==> src/rtl/cpu_pkg.sv <==
// rtl/cpu_pkg.sv - shared fetch state encodings and length-field constants
//
// Holds the instruction fetch FSM states and the byte0[7:6] length-field
// codes shared by the fetch unit and the decoder stage.
package cpu_pkg;

    typedef enum logic [2:0] {
        IDLE  = 3'd0,
        BYTE0 = 3'd1,
        BYTE1 = 3'd2,
        BYTE2 = 3'd3,
        HOLD  = 3'd4
    } fetch_state_e;

    localparam logic [1:0] LEN_FIELD_3B = 2'b11;
    localparam logic [1:0] LEN_FIELD_2B = 2'b10;

endpackage

==> src/rtl/cpu_ilen_decode.sv <==
// rtl/cpu_ilen_decode.sv - combinational byte0 to instruction length decoder
//
// Ports:
//   byte0_i : first instruction byte
//   len_o   : instruction length in bytes (1, 2 or 3)
module cpu_ilen_decode
    import cpu_pkg::*;
(
    input  logic [7:0] byte0_i,
    output logic [1:0] len_o
);

    always_comb begin
        case (byte0_i[7:6])
            LEN_FIELD_3B: len_o = 2'd3;
            LEN_FIELD_2B: len_o = 2'd2;
            default:      len_o = 2'd1;
        endcase
    end

endmodule

==> src/rtl/cpu_ifetch.sv <==
// rtl/cpu_ifetch.sv - instruction fetch unit assembling 1-3 byte instructions
//
// Ports:
//   clk, reset            : clock, asynchronous active-high reset
//   ifetch_en             : permission to issue new memory reads
//   pc_reset              : soft restart to RESET_VEC (through IDLE)
//   pc_branch, branch_target : redirect fetch to branch_target
//   mem_rd_en, mem_addr   : combinational read request to instruction memory
//   mem_rdata             : read data, one cycle after mem_rd_en
//   instr, instr_len, instr_pc, instr_valid : registered instruction to decoder
//   instr_ack             : decoder consumes the instruction
module cpu_ifetch
    import cpu_pkg::*;
#(
    parameter int                ADDR_W    = 12,
    parameter logic [ADDR_W-1:0] RESET_VEC = '0
) (
    input  logic              clk,
    input  logic              reset,
    input  logic              ifetch_en,
    input  logic              pc_reset,
    input  logic              pc_branch,
    input  logic [ADDR_W-1:0] branch_target,
    output logic              mem_rd_en,
    output logic [ADDR_W-1:0] mem_addr,
    input  logic [7:0]        mem_rdata,
    output logic [23:0]       instr,
    output logic [1:0]        instr_len,
    output logic [ADDR_W-1:0] instr_pc,
    output logic              instr_valid,
    input  logic              instr_ack
);

    fetch_state_e      state_q, state_d;
    logic [ADDR_W-1:0] pc_q, pc_d;
    logic              rd_pending_q, rd_pending_d;
    // Slot (1 or 2) that the next return in BYTE2 fills.
    logic [1:0]        idx_q, idx_d;
    logic [23:0]       instr_q, instr_d;
    logic [1:0]        len_q, len_d;
    logic [ADDR_W-1:0] ipc_q, ipc_d;
    logic              valid_q, valid_d;
    logic              rd_en;
    logic [1:0]        rdata_len;

    // Length of the byte arriving now; only meaningful in BYTE1.
    cpu_ilen_decode u_len (
        .byte0_i (mem_rdata),
        .len_o   (rdata_len)
    );

    // Read issue: BYTE1 receives byte0 and may chain the byte1 read in the
    // same cycle; BYTE2 either issues a stalled read or chains the next one.
    always_comb begin
        rd_en = 1'b0;
        case (state_q)
            BYTE0:   rd_en = ifetch_en;
            BYTE1:   rd_en = ifetch_en && (rdata_len != 2'd1);
            BYTE2:   rd_en = ifetch_en && (!rd_pending_q || ((idx_q + 2'd1) < len_q));
            HOLD:    rd_en = ifetch_en && valid_q && instr_ack;
            default: rd_en = 1'b0;
        endcase
        if (pc_reset || pc_branch) begin
            rd_en = 1'b0;
        end
    end

    always_comb begin
        state_d      = state_q;
        pc_d         = rd_en ? (pc_q + ADDR_W'(1)) : pc_q;
        rd_pending_d = rd_pending_q;
        idx_d        = idx_q;
        instr_d      = instr_q;
        len_d        = len_q;
        ipc_d        = ipc_q;
        valid_d      = valid_q;

        case (state_q)
            IDLE: begin
                state_d      = BYTE0;
                rd_pending_d = 1'b0;
            end
            BYTE0: begin
                if (rd_en) begin
                    state_d      = BYTE1;
                    rd_pending_d = 1'b1;
                    ipc_d        = pc_q;
                end
            end
            BYTE1: begin
                // A byte0 read is always outstanding in this state.
                instr_d = {mem_rdata, 16'h0000};
                len_d   = rdata_len;
                idx_d   = 2'd1;
                if (rdata_len == 2'd1) begin
                    state_d      = HOLD;
                    valid_d      = 1'b1;
                    rd_pending_d = 1'b0;
                end else begin
                    state_d      = BYTE2;
                    rd_pending_d = rd_en;
                end
            end
            BYTE2: begin
                if (rd_pending_q) begin
                    if (idx_q == 2'd1) begin
                        instr_d[15:8] = mem_rdata;
                    end else begin
                        instr_d[7:0] = mem_rdata;
                    end
                    if ((idx_q + 2'd1) == len_q) begin
                        state_d      = HOLD;
                        valid_d      = 1'b1;
                        rd_pending_d = 1'b0;
                    end else begin
                        idx_d        = idx_q + 2'd1;
                        rd_pending_d = rd_en;
                    end
                end else begin
                    rd_pending_d = rd_en;
                end
            end
            HOLD: begin
                if (valid_q && instr_ack) begin
                    valid_d = 1'b0;
                    if (rd_en) begin
                        state_d      = BYTE1;
                        rd_pending_d = 1'b1;
                        ipc_d        = pc_q;
                    end else begin
                        state_d = BYTE0;
                    end
                end
            end
            default: state_d = IDLE;
        endcase

        // Redirects discard any return arriving this cycle.
        if (pc_reset) begin
            state_d      = IDLE;
            pc_d         = RESET_VEC;
            rd_pending_d = 1'b0;
            valid_d      = 1'b0;
            instr_d      = instr_q;
            len_d        = len_q;
            idx_d        = idx_q;
            ipc_d        = ipc_q;
        end else if (pc_branch && (state_q != IDLE)) begin
            state_d      = BYTE0;
            pc_d         = branch_target;
            rd_pending_d = 1'b0;
            valid_d      = 1'b0;
            instr_d      = instr_q;
            len_d        = len_q;
            idx_d        = idx_q;
            ipc_d        = ipc_q;
        end
    end

    always_ff @(posedge clk or posedge reset) begin
        if (reset) begin
            state_q      <= IDLE;
            pc_q         <= RESET_VEC;
            rd_pending_q <= 1'b0;
            idx_q        <= 2'd0;
            instr_q      <= 24'h000000;
            len_q        <= 2'd1;
            ipc_q        <= RESET_VEC;
            valid_q      <= 1'b0;
        end else begin
            state_q      <= state_d;
            pc_q         <= pc_d;
            rd_pending_q <= rd_pending_d;
            idx_q        <= idx_d;
            instr_q      <= instr_d;
            len_q        <= len_d;
            ipc_q        <= ipc_d;
            valid_q      <= valid_d;
        end
    end

    assign mem_rd_en   = rd_en;
    assign mem_addr    = pc_q;
    assign instr       = instr_q;
    assign instr_len   = len_q;
    assign instr_pc    = ipc_q;
    assign instr_valid = valid_q;

endmodule

==> config.mk <==
export PLATFORM = asap7
export DESIGN_NAME = cpu_ifetch
export DESIGN_NICKNAME = d
export VERILOG_FILES = /design/src/rtl/cpu_pkg.sv /design/src/rtl/cpu_ilen_decode.sv /design/src/rtl/cpu_ifetch.sv
export SDC_FILE = /design/constraint.sdc
export NUM_CORES = 1
export LEC_CHECK = 0
export ABC_AREA = 0
export BUFFER_PORTS_ARGS = -buffer_cell BUFx2_ASAP7_75t_R
export CORE_AREA = 1 1 11.1 11.3
export CORNER = TC
export CTS_BUF_LIST = BUFx16f_ASAP7_75t_R
export DETAILED_ROUTE_END_ITERATION = 10
export DIE_AREA = 0 0 12.1 12.3
export PLACE_DENSITY = 0.76
export SLEW_MARGIN = 20
export SYNTH_ARGS = -nofsm -noshare
export SYNTH_HDL_FRONTEND = slang
export SYNTH_SLANG_ARGS = --single-unit
==> constraint.sdc <==
# times in ps, capacitances in fF
create_clock -name clk -period 375 [get_ports clk]
set_input_delay 37.5 -clock clk [delete_from_list [all_inputs] [get_ports clk]]
set_output_delay 37.5 -clock clk [all_outputs]
set_load 2 [all_outputs]
After elaboration in Yosys (flattened, before gate mapping):

Index checks and enable logic that the tools add are counted.

* register bits after elaboration: 57
* bits of input ports: 26

* bitwise operators: 2
* equal/unequal tests: 20
* add/sub/neg operators: 2
* reductions and logical operators: 24
* $lt $le $gt $ge: 1
* multiplexer cells: 40

Operators with widths (count)
* $mux 12: 5
* $pmux 16 s2: 1
* $pmux 12 s2: 1
* $mux 3: 7
* $ne 4x4->1 const B: 5
* $reduce_and 5->1: 4
* $mux 16: 1
* $mux 8: 2
* $pmux 3 s5: 1
* $mux 1: 14
* $add 12x1->12 const B: 1
* $ne 2x2->1 const B: 5
* $pmux 2 s2: 2
* $reduce_and 4->1: 2
* $reduce_bool 7->1: 1
* $eq 3x2->1 const B: 2
* $logic_and 1x1->1: 6
* $mux 2: 3
* $reduce_bool 3->1: 2
* $pmux 1 s5: 1
* $reduce_bool 5->1: 1
* $eq 2x1->1 const B: 2
* $eq 2x2->1 const B: 2
* $pmux 1 s4: 1
* other kinds (14): 17

Depth between registers and ports, before layout:

Gate-level depths: netlist of the first run.

* word-level depth: 11
* mapped depth: 8
* mapped depth without buffers: 6

Hierarchy:

A second synthesis of the first run with hierarchy kept.

* cells, all modules: 372
* area, all modules: 48.726 sq um

Modules (own cells, without submodules)
* cpu_ifetch: area each 48.449 sq um, seq. area each 21.608 sq um, instances 1, cells each 369
* cpu_ilen_decode: area each 0.277 sq um, seq. area each 0.000 sq um, instances 1, cells each 3

Worst setup path after synthesis of the first run:

Ideal clock, no wire load.

* path kind: register -> register
* start point: register pc_q[0] (netlist: mem_addr[0])
* end point: register pc_q[11] (netlist: mem_addr[11])
* cell stages (with the launch flop): 7
* path slack: 61.3 ps
* setup time: 18.5 ps
* arrival time: 295.3 ps
* path through: DFFASRHQNx1 OR4x2 OR5x1 INVx2 AND4x1 AND5x1 OR3x2

* longest elaborated chain between the ends: 4

Ends and longest elaborated chain
* from (decl): line cpu_ifetch.sv:35 `logic [ADDR_W-1:0] pc_q, pc_d;`
* from (signal assigned): line cpu_ifetch.sv:172 `pc_q <= pc_d;`
* $add 12x1->12: line cpu_ifetch.sv:70 `pc_d = rd_en ? (pc_q + ADDR_W'(1)) : pc_q;`
* $mux 12: line cpu_ifetch.sv:70
* $mux 12: line cpu_ifetch.sv:148 `end else if (pc_branch && (state_q != IDLE)) begin`
* $mux 12: line cpu_ifetch.sv:139 `if (pc_reset) begin`

Every way passes these cells. The select of a mux whose other input is x is not followed.
A chain may end at the register's enable or synchronous reset.

Final worst setup path of the first run:

* start point: register state_q[1]
* end point: output port mem_rd_en

* longest elaborated chain between the ends: 3
* elaborated cells on any way between the ends: 6
* classes of those cells: 4 x eq/ne; 2 x mux

Ends and longest elaborated chain
* from (decl): line cpu_ifetch.sv:34 `fetch_state_e state_q, state_d;`
* from (signal assigned): line cpu_ifetch.sv:171 `state_q <= state_d;`
* $eq 3x3->1, or another cell as far along: line cpu_ifetch.sv:56 `case (state_q)`
* $pmux 1 s4 *: line cpu_ifetch.sv:56
* $mux 1 *: line cpu_ifetch.sv:63 `if (pc_reset || pc_branch) begin`
* to (decl): line cpu_ifetch.sv:24 `output logic mem_rd_en,`

Every way passes the cells marked *; elsewhere a longest branch is shown, timed or not.

==> flow_summary.yaml, run 1 <==
cells_and_area:
  final_area_um2: 60.7
  area_delta_synth_final_pct: 22.6
  diodes: 0
  final_cell_mix: "77 x BUFx2, 62 x INVx1, 56 x DFFASRHQNx1, 56 x TIEHIx1, 34 x OA21x2"
  final_common_cell: "BUFx2"
  drive_above_1_share_pct: 36.1
  stdcell_count: 581
  n_fill_cell: 547
  final_nets: 532
die:
  fp-row-count: 37
  die_w_um: 12.1
  fp.dieH_um: 12.3
  io_pins: 78
  initial_core_util_pct: 49.4
  core_area_um2: 100
  die_area_um2: 149
sta:
  slew_violations: 0
  hold_viol_final: 0
  fmax_ghz: 2.74
  setup_viol: 0
  tns_ps: 0
  worst_pin_slew_ps: 169
  slew_headroom_pct: 47.3
  rsz0062_at_grt: "no"
  fin_crit_sh_pct: 97.3
  fin_skew_ps: 4.02
  fin_crit_ps: 365
synth:
  syn_inst: 377
  synth_seq_cells: 56
  syn_avg_cell_area_um2: 0.131
  mappedNetlistArea_um2: 49.6
  yosysSeqAreaShare_pct: 42.8
  synth_cell_types: 37
  ys_warn_count: 1
critical_path:
  critical-path-slowest-cell: "OA31x2"
  cp_max_fo: 22
  crit_chain: "BUFx3, AND2x2, XNOR2x2, NOR3x1, OA31x2, BUFx2"
  critical_path_arrival_ps: 327
  path_class: "reg2out"
  cp-end-kind: "output port"
  r2r_setup_slack_ps: 39
  timing.rr.start: "state_q[1]"
  crit_required_ps: 338
  startpoint_type: "register"
  cpPeakStageDelay_ps: 66
  critPathLaunch: "state_q[1]"
clock_network:
  cts_sinks: 56
  clk_path_buf_depth: 2
  cts_resized: 0
  hold_buffers: 0
  cts_inserted_buffers: 5
  cts_max_level: 2
  cts-root-buf: "BUFx16f"
  cts_setup_buffers: 0
  clkTransAtPathRegs_ps: 15
  clk_latency_ps: 43
  cts_tree: "built"
drt:
  via_per_inst: 6.59
  routed_wirelength_um: 1050
  dr.first_iter.drc_count: 142
  wl_per_cell_um: 1.80
  postRouteAntennaNets: 0
  drc: 0
  num_vias: 3831
  first_pass_iters: 3
power_and_ir_drop:
  power_density_nw_per_um2: 13600
  vdd_ir_drop_max_v: 0.00579
  p_leak_nw: 44.3
place:
  io_buffers: 77
  placed_cells: 573
  dp_hpwl_um: 790
  gp_congestion: 0.547
  postPlaceCellArea_um2: 58.9
status:
  outcome: "completed"
global_routing:
  first_global_vias: 3722
  grt_pass1_wl_um: 1730
  grt_max_degree: 33
  grt-ovfl-total: 0
  grt_usage_pct: 8.76
worst_hold_path:
  hp-start: "mem_rdata[4]"
  hold_class: "in2reg"
job:
  drv_cap: 0
## flip-flops by register name, summed over array words and instances (netlist names)
name	count
idx_q	2
instr	24
instr_len	1
instr_pc	12
instr_valid	1
mem_addr	12
rd_pending_q	1
state_q	3
## Yosys cell counts
cell type	count	area share, %
OA211x2	10	2.4
OA21x2	34	7.0
XOR2x2	1	0.32
AO32x1	2	0.47
AO21x1	15	2.6
NAND2x1	24	4.2
AO31x2	2	0.94
MAJx2	1	0.26
OR2x6	1	0.35
INVx2	2	0.24
INVx1	62	5.5
AND4x1	6	1.2
OR4x1	5	1.0
AND3x1	14	2.5
BUFx6f	2	0.59
DFFASRHQNx1	56	43
OAI21x1	7	1.6
OR3x1	30	5.3
OA31x2	2	0.88
NOR2x1	24	4.2
AOI21x1	4	0.94
BUFx3	2	0.35
TIEHIx1	1	0.088
BUFx5	1	0.24
AO221x1	1	0.29
OR2x2	7	1.2
NOR3x1	4	1.3
BUFx4f	1	0.24
AND5x1	7	1.6
OR3x2	5	1.0
OAI22x1	3	0.88
AND2x2	20	3.5
OR4x2	1	0.24
INVx3	1	0.15
OR5x1	4	0.94
BUFx2	14	2.1
XNOR2x2	1	0.32
## path summary, 6_finish.rpt
kind / cells past startpoint / to
min reg2reg: 2 / instr[17]
min: 2 / instr[20]
min in group asynchronous: 2 / instr[3]
max: 6 / mem_rd_en
max in group asynchronous: 3 / instr_pc[3]
max reg2reg: 7 / mem_addr[10]
## layer usage
metal	global-route usage [%]	vias up	part of all wire, %	wire length (um)
M1	-	1460	-	-
M2	19.3	2083	36	381
M3	18.4	232	50	528
M4	2.66	56	9.6	100
M5	2.29	0	3.4	36
M6	0	0	0	0
M7	0	-	0	0
## power by group
group	leakage [nW]	switching, W	internal, W
clock network	2.81	0.0000679	0.0000959
logic	31.8	0.000174	0.000178
registers	9.60	0.0000514	0.000261
total	44.3	0.000294	0.000535
## layout make-up
cell class | count | area [um2] | area share, %
clock buffer | 5 | 1.60 | 2.64
clock inverter | 3 | 0.233 | 0.384
inverter | 65 | 2.92 | 4.80
multi-input combinational | 235 | 23.7 | 39.0
sequential | 56 | 21.2 | 34.9
tap | 74 | 2.16 | 3.55
tie | 56 | 2.45 | 4.03
timing repair buffer | 87 | 6.49 | 10.7
## critical path: cells and delay by family (launching register included)
| kind | cells | cell delay [ps] |
|---|---|---|
| compound gates | 1 | 66 |
| buf+inv | 2 | 71 |
| simple gates | 2 | 45 |
| xor+xnor | 1 | 37 |
| flops | 1 | 59 |
## cells by family after synthesis
family,count (synthesis),share of synthesized area [%]
and+or+nand+nor,152,28.8
AOI/OAI and AO/OA,80,18.1
xor gates and xnor gates,2,0.647
adders and majority gates,1,0.265
buffers and inverters,85,9.33
DFF,56,42.8
other,1,0.0883
## metrics by stage
stage / utilization (%) / worst slack, ps / hold WS (ps) / total power [W]
after floorplan: - / 61.3 / 46.0 / 0.000565
after global placement: 58.7 / 51.6 / 66.2 / 0.000665
after detailed placement: 58.7 / 46.1 / 66.7 / 0.000670
after CTS: 60.5 / 12.0 / 20.6 / 0.000833
after global routing: 60.5 / 2.12 / 19.7 / 0.000858
final: 60.5 / 10.3 / 19.6 / 0.000829
Power figures use the tool's default switching activity.
==> run 2: changes to the inputs <==
Settings changed: CORE_AREA 1 1 11.1 11.3 to 1 1 10.6 11.8, DIE_AREA 0 0 12.1 12.3 to 0 0 11.6 12.8, SLEW_MARGIN 20 to default.
==> run 2 against run 1 <==
Against the previous run:
- first-iteration DRC count fell by 48%
- clock skew shrank 1.3 ps
- register-to-register slack improved by 3 ps
- clock power about the same
- critical path depth unchanged
- critical path type unchanged
- maximum frequency up 0.31%
- sequential share of layout area fell by 0.12 points
- die area shrank 0.24%
==> flow_summary.yaml, run 2 (synthesized netlist as in run 1, its figures left out) <==
worst_hold_path:
  hp-start: "mem_rdata[0]"
  holdPathStages: 2
  hold_class: "in2reg"
cells_and_area:
  n_fill_cell: 566
  seqCellArea_um2: 21.2
  diodes: 0
  final_common_cell: "BUFx2"
  drive_above_1_share_pct: 36.2
  largest_register_ff_count: 24
  stdcell_count: 586
  area_delta_synth_final_pct: 23.0
  multi_input_area_um2: 23.7
  final_cell_mix: "77 x BUFx2, 62 x INVx1, 56 x DFFASRHQNx1, 56 x TIEHIx1, 34 x OA21x2"
  final_nets: 533
die:
  die_w_um: 11.6
  initial_core_util_pct: 49.2
  io_pins: 78
  core_area_um2: 101
  fp.dieH_um: 12.8
  die_area_um2: 148
  fp-row-count: 39
global_routing:
  first_global_vias: 3521
  grt_pass1_wl_um: 1660
  grt_max_degree: 33
  grt-ovfl-total: 0
  grt_usage_pct: 8.52
critical_path:
  timing.rr.start: "state_q[1]"
  cp.depth: 6
  crit_required_ps: 338
  critPathLaunch: "state_q[1]"
  cp_max_fo: 22
  cp-end-kind: "output port"
  critical-path-slowest-cell: "OA31x2"
  cpPeakStageDelay_ps: 68
  crit_chain: "BUFx3, AND2x2, XNOR2x2, NOR3x1, OA31x2, BUFx2"
  startpoint_type: "register"
  worst-path-buf-inv: 2
  cpLargestDelayFamily: "buffers and inverters"
  critical_path_arrival_ps: 326
  crit_end: "mem_rd_en"
  r2r.worst_path.cells: 7
  path_class: "reg2out"
  r2r_setup_slack_ps: 43
  worstReg2RegEnd: "mem_addr[8]"
sta:
  worst_pin_slew_ps: 147
  fin_crit_sh_pct: 97.0
  setup_viol: 0
  hold_viol_final: 0
  holdWs_ps: 19.8
  tns_ps: 0
  slew_headroom_pct: 54.1
  fin_crit_ps: 364
  rsz0062_at_grt: "no"
  slew_violations: 0
  fin_skew_ps: 2.72
  fmax_ghz: 2.75
power_and_ir_drop:
  switching_share_pct: 35.4
  combPwrFrac_pct: 42.6
  p_leak_nw: 44.5
  pwr-share-clk_pct: 19.8
  switchingPower_w: 0.000293
  seqPwrFrac_pct: 37.7
  vdd_ir_drop_max_v: 0.00537
  p_int_w: 0.000535
  power_density_nw_per_um2: 13600
place:
  placed_cells: 578
  dp_hpwl_um: 780
  io_buffers: 77
  gp_congestion: 0.529
drt:
  routed_wirelength_um: 1040
  wl_m3_um: 513
  dr.first_iter.drc_count: 74
  wl_m2_um: 394
  first_pass_iters: 3
  wl_m4_um: 94
  via_per_inst: 6.49
  postRouteAntennaNets: 0
  num_vias: 3801
  drc: 0
  wl_per_cell_um: 1.77
clock_network:
  cts_inserted_buffers: 5
  clk_path_buf_depth: 2
  cts-root-buf: "BUFx16f"
  cts_tree: "built"
  cts_sinks: 56
  clkTransAtPathRegs_ps: 14
  cts_resized: 0
  cts_setup_buffers: 0
  cts_max_level: 2
  hold_buffers: 0
  clk_latency_ps: 42
status:
  outcome: "completed"
job:
  drv_cap: 0
## run 2: changes by cell type in the layout (fill, tap and decap cells not counted)
cell	previous run	this run
BUFx3	10	11
## run 2: worst register-to-register path, delay by kind of cell, from the launching register on
kind | cells | stage delay, ps
buffers and inverters | 1 | 33
XOR/XNOR | 1 | 37
AND/OR/NAND/NOR | 4 | 120
AO/OA/AOI/OAI | 1 | 68
flip-flops | 1 | 58
## run 2: how the worst min path moves through the flow
stage,end,slack (ps)
4_1_cts,instr[16],20
3_3_place_gp,instr[16],66
3_5_place_dp,instr[19],66
2_1_floorplan,instr_len[0],46
5_1_grt,instr[19],19
6_report,instr[16],20
## run 2: power groups by stage
stage	clock [W]	combinational, W	sequential, W
after CTS	0.000165	0.000356	0.000312
after floorplan	0	0.000256	0.000310
final	0.000164	0.000353	0.000312
after global routing	0.000170	0.000371	0.000317
after detailed placement	0	0.000354	0.000315
after global placement	0	0.000351	0.000314
## run 2: stage by stage
stage | total power (W) | util (%) | setup WS (ps) | cell area, um2
after floorplan | 0.000565 | - | 61.3 | 52.0
after global placement | 0.000664 | 58.7 | 51.7 | 59.1
after detailed placement | 0.000669 | 58.7 | 48.3 | 59.1
after CTS | 0.000833 | 60.6 | 11.8 | 60.9
after global routing | 0.000857 | 60.6 | 1.93 | 60.9
final | 0.000829 | 60.6 | 11.4 | 60.9
## run 2: area by class of cell
type / count / area share, %
clock buffer: 5 / 2.63
clock inverter: 3 / 0.383
inverter: 65 / 4.78
multi-input combinational: 235 / 38.8
sequential: 56 / 34.8
tap: 78 / 3.73
tie: 56 / 4.02
timing repair buffer: 88 / 10.8
## run 2: metal layers
layer  up-vias  GRT usage [%]  share of wire, %
M2        2045           19.8                38
M4          48           2.04               9.1
M1        1462              -                 -
M6           0              0                 0
M3         246           17.6                50
M7           -              0                 0
M5           0           2.19               3.2
==> run 3: changes to the inputs <==
Settings changed: BUFFER_PORTS_ARGS -buffer_cell BUFx2_ASAP7_75t_R to -buffer_cell BUFx3_ASAP7_75t_R.
==> run 3 against run 2 <==
Against the previous run:
- non-clock buffer count is 2 lower
- via count is 1.6% higher
- wire length is 0.97% higher
- worst hold slack worse by 4.7 ps
- sequential cell count stayed put
- count of clock-buffer cells in the layout stayed put
- utilization is 0.99 points higher
- critical path type unchanged
- largest cell class unchanged
==> flow_summary.yaml, run 3 (synthesized netlist as in run 1, its figures left out) <==
power_and_ir_drop:
  vdd_ir_drop_max_v: 0.00489
  p_int_w: 0.000562
  combPwrFrac_pct: 44.4
  seqPwrFrac_pct: 36.2
  switchingPower_w: 0.000299
  switching_share_pct: 34.7
  pwr-share-clk_pct: 19.4
  p_leak_nw: 47.3
  power_density_nw_per_um2: 13900
sta:
  fin_crit_sh_pct: 98.1
  fin_crit_ps: 368
  fin_skew_ps: 4.56
  hold_viol_final: 0
  slew_violations: 0
  slew_headroom_pct: 54.5
  setup_viol: 0
  fmax_ghz: 2.72
  worst_pin_slew_ps: 145
  fin_ws_ps: 7.04
  rsz0062_at_grt: "no"
  tns_ps: 0
critical_path:
  worst-path-buf-inv: 2
  crit_chain: "BUFx3, AND2x2, XNOR2x2, NOR3x1, OA31x2, BUFx3"
  cp_max_fo: 22
  crit_required_ps: 338
  r2r_setup_slack_ps: 35
  critical_path_arrival_ps: 330
  worstReg2RegEnd: "mem_addr[11]"
  cp_common_cell: "BUFx3"
  timing.rr.start: "state_q[1]"
  path_class: "reg2out"
  cpLargestDelayFamily: "buffers and inverters"
  r2r.worst_path.cells: 7
  cp-end-kind: "output port"
  critical-path-slowest-cell: "OA31x2"
  cpPeakStageDelay_ps: 67
  startpoint_type: "register"
job:
  drv_cap: 0
drt:
  drc: 0
  wl_per_cell_um: 1.79
  via_per_inst: 6.61
  num_vias: 3862
  dr.first_iter.drc_count: 104
  routed_wirelength_um: 1050
  postRouteAntennaNets: 0
  first_pass_iters: 3
die:
  fp-row-count: 39
  initial_core_util_pct: 49.2
  core_area_um2: 101
  die_w_um: 11.6
  fp.dieH_um: 12.8
  die_area_um2: 148
  io_pins: 78
global_routing:
  grt_max_degree: 32
  first_global_vias: 3535
  grt_pass1_wl_um: 1670
  grt-busiest-layer: "M2"
  grt_usage_pct: 8.52
  grt_use_m2_pct: 19.5
  grt-ovfl-total: 0
  grtUsagem4_pct: 2.26
  use_m3_pct: 17.5
clock_network:
  hold_buffers: 0
  clk_latency_ps: 44
  cts_sinks: 56
  cts_setup_buffers: 0
  cts_tree: "built"
  cts_resized: 0
  clkTransAtPathRegs_ps: 18
  cts_max_level: 2
  cts_inserted_buffers: 5
  clk_path_buf_depth: 2
  cts-root-buf: "BUFx16f"
place:
  dp_hpwl_um: 772
  gp_congestion: 0.515
  io_buffers: 77
  pre_cts_ws_ps: 44.7
cells_and_area:
  final_common_cell: "BUFx3"
  final_cell_mix: "86 x BUFx3, 61 x INVx1, 56 x DFFASRHQNx1, 56 x TIEHIx1, 34 x OA21x2"
  area_delta_synth_final_pct: 25.0
  largest_register_ff_count: 24
  seqCellArea_um2: 21.2
  n_fill_cell: 569
  drive_above_1_share_pct: 36.2
  diodes: 0
  final_nets: 531
  multi_input_area_um2: 23.7
status:
  outcome: "completed"
worst_hold_path:
  hold_class: "in2async"
==> run 3: cell types whose count changed in the layout (fill, tap and decap cells not counted) <==
cell,before,now
BUFx2,77,0
BUFx3,11,86
INVx1,62,61
INVx2,3,4
INVx4,1,0
INVx6,0,1
==> run 3: worst max path at each step <==
stage | to | slack [ps] | startpoint | cells after the start
3_3_place_gp | mem_addr[11] | 52 | state_q[1] | 7
4_1_cts | mem_rd_en | 14 | state_q[1] | 6
3_5_place_dp | mem_addr[11] | 45 | state_q[1] | 7
6_report | mem_rd_en | 7 | state_q[1] | 6
5_1_grt | mem_rd_en | 3 | state_q[1] | 6
2_1_floorplan | mem_addr[11] | 61 | mem_addr[0] | 6
==> run 3: power groups by stage <==
| stage | clock, W | sequential (W) | combinational (W) |
|---|---|---|---|
| after floorplan | 0 | 0.000310 | 0.000256 |
| after global placement | 0 | 0.000314 | 0.000379 |
| after detailed placement | 0 | 0.000315 | 0.000383 |
| after CTS | 0.000169 | 0.000312 | 0.000384 |
| after global routing | 0.000174 | 0.000316 | 0.000399 |
| final | 0.000167 | 0.000311 | 0.000382 |
==> run 3: worst register-to-register path, delay by kind of cell (launching register included) <==
kind            cells  stage delay [ps]
simple gates        4              127
flops               1               60
compound gates      1               67
buf+inv             1               32
xor+xnor            1               37
==> run 3: metrics by stage <==
stage	instances	util, %	hold slack, ps	instance area (um2)	total power, W
after floorplan	432	-	46.0	52.0	0.000565
after global placement	576	59.7	64.5	60.1	0.000693
after detailed placement	576	59.7	64.7	60.1	0.000698
after CTS	584	61.5	18.5	61.9	0.000865
after global routing	584	61.5	16.9	61.9	0.000889
final	584	61.5	15.1	61.9	0.000861
==> run 3: cell type report <==
class | count | area share, %
Timing Repair Buffer | 86 | 12.1
Clock buffer | 5 | 2.59
Sequential cell | 56 | 34.3
Tie cell | 56 | 3.95
Clock inverter | 3 | 0.447
Inverter | 65 | 4.71
Tap cell | 78 | 3.67
Multi-Input combinational cell | 235 | 38.2
==> run 3: routing by layer <==
layer | vias up | routed length [um]
M4 | 47 | 97
M7 | - | 0
M1 | 1458 | -
M6 | 0 | 0
M3 | 244 | 517
M5 | 0 | 36
M2 | 2113 | 396
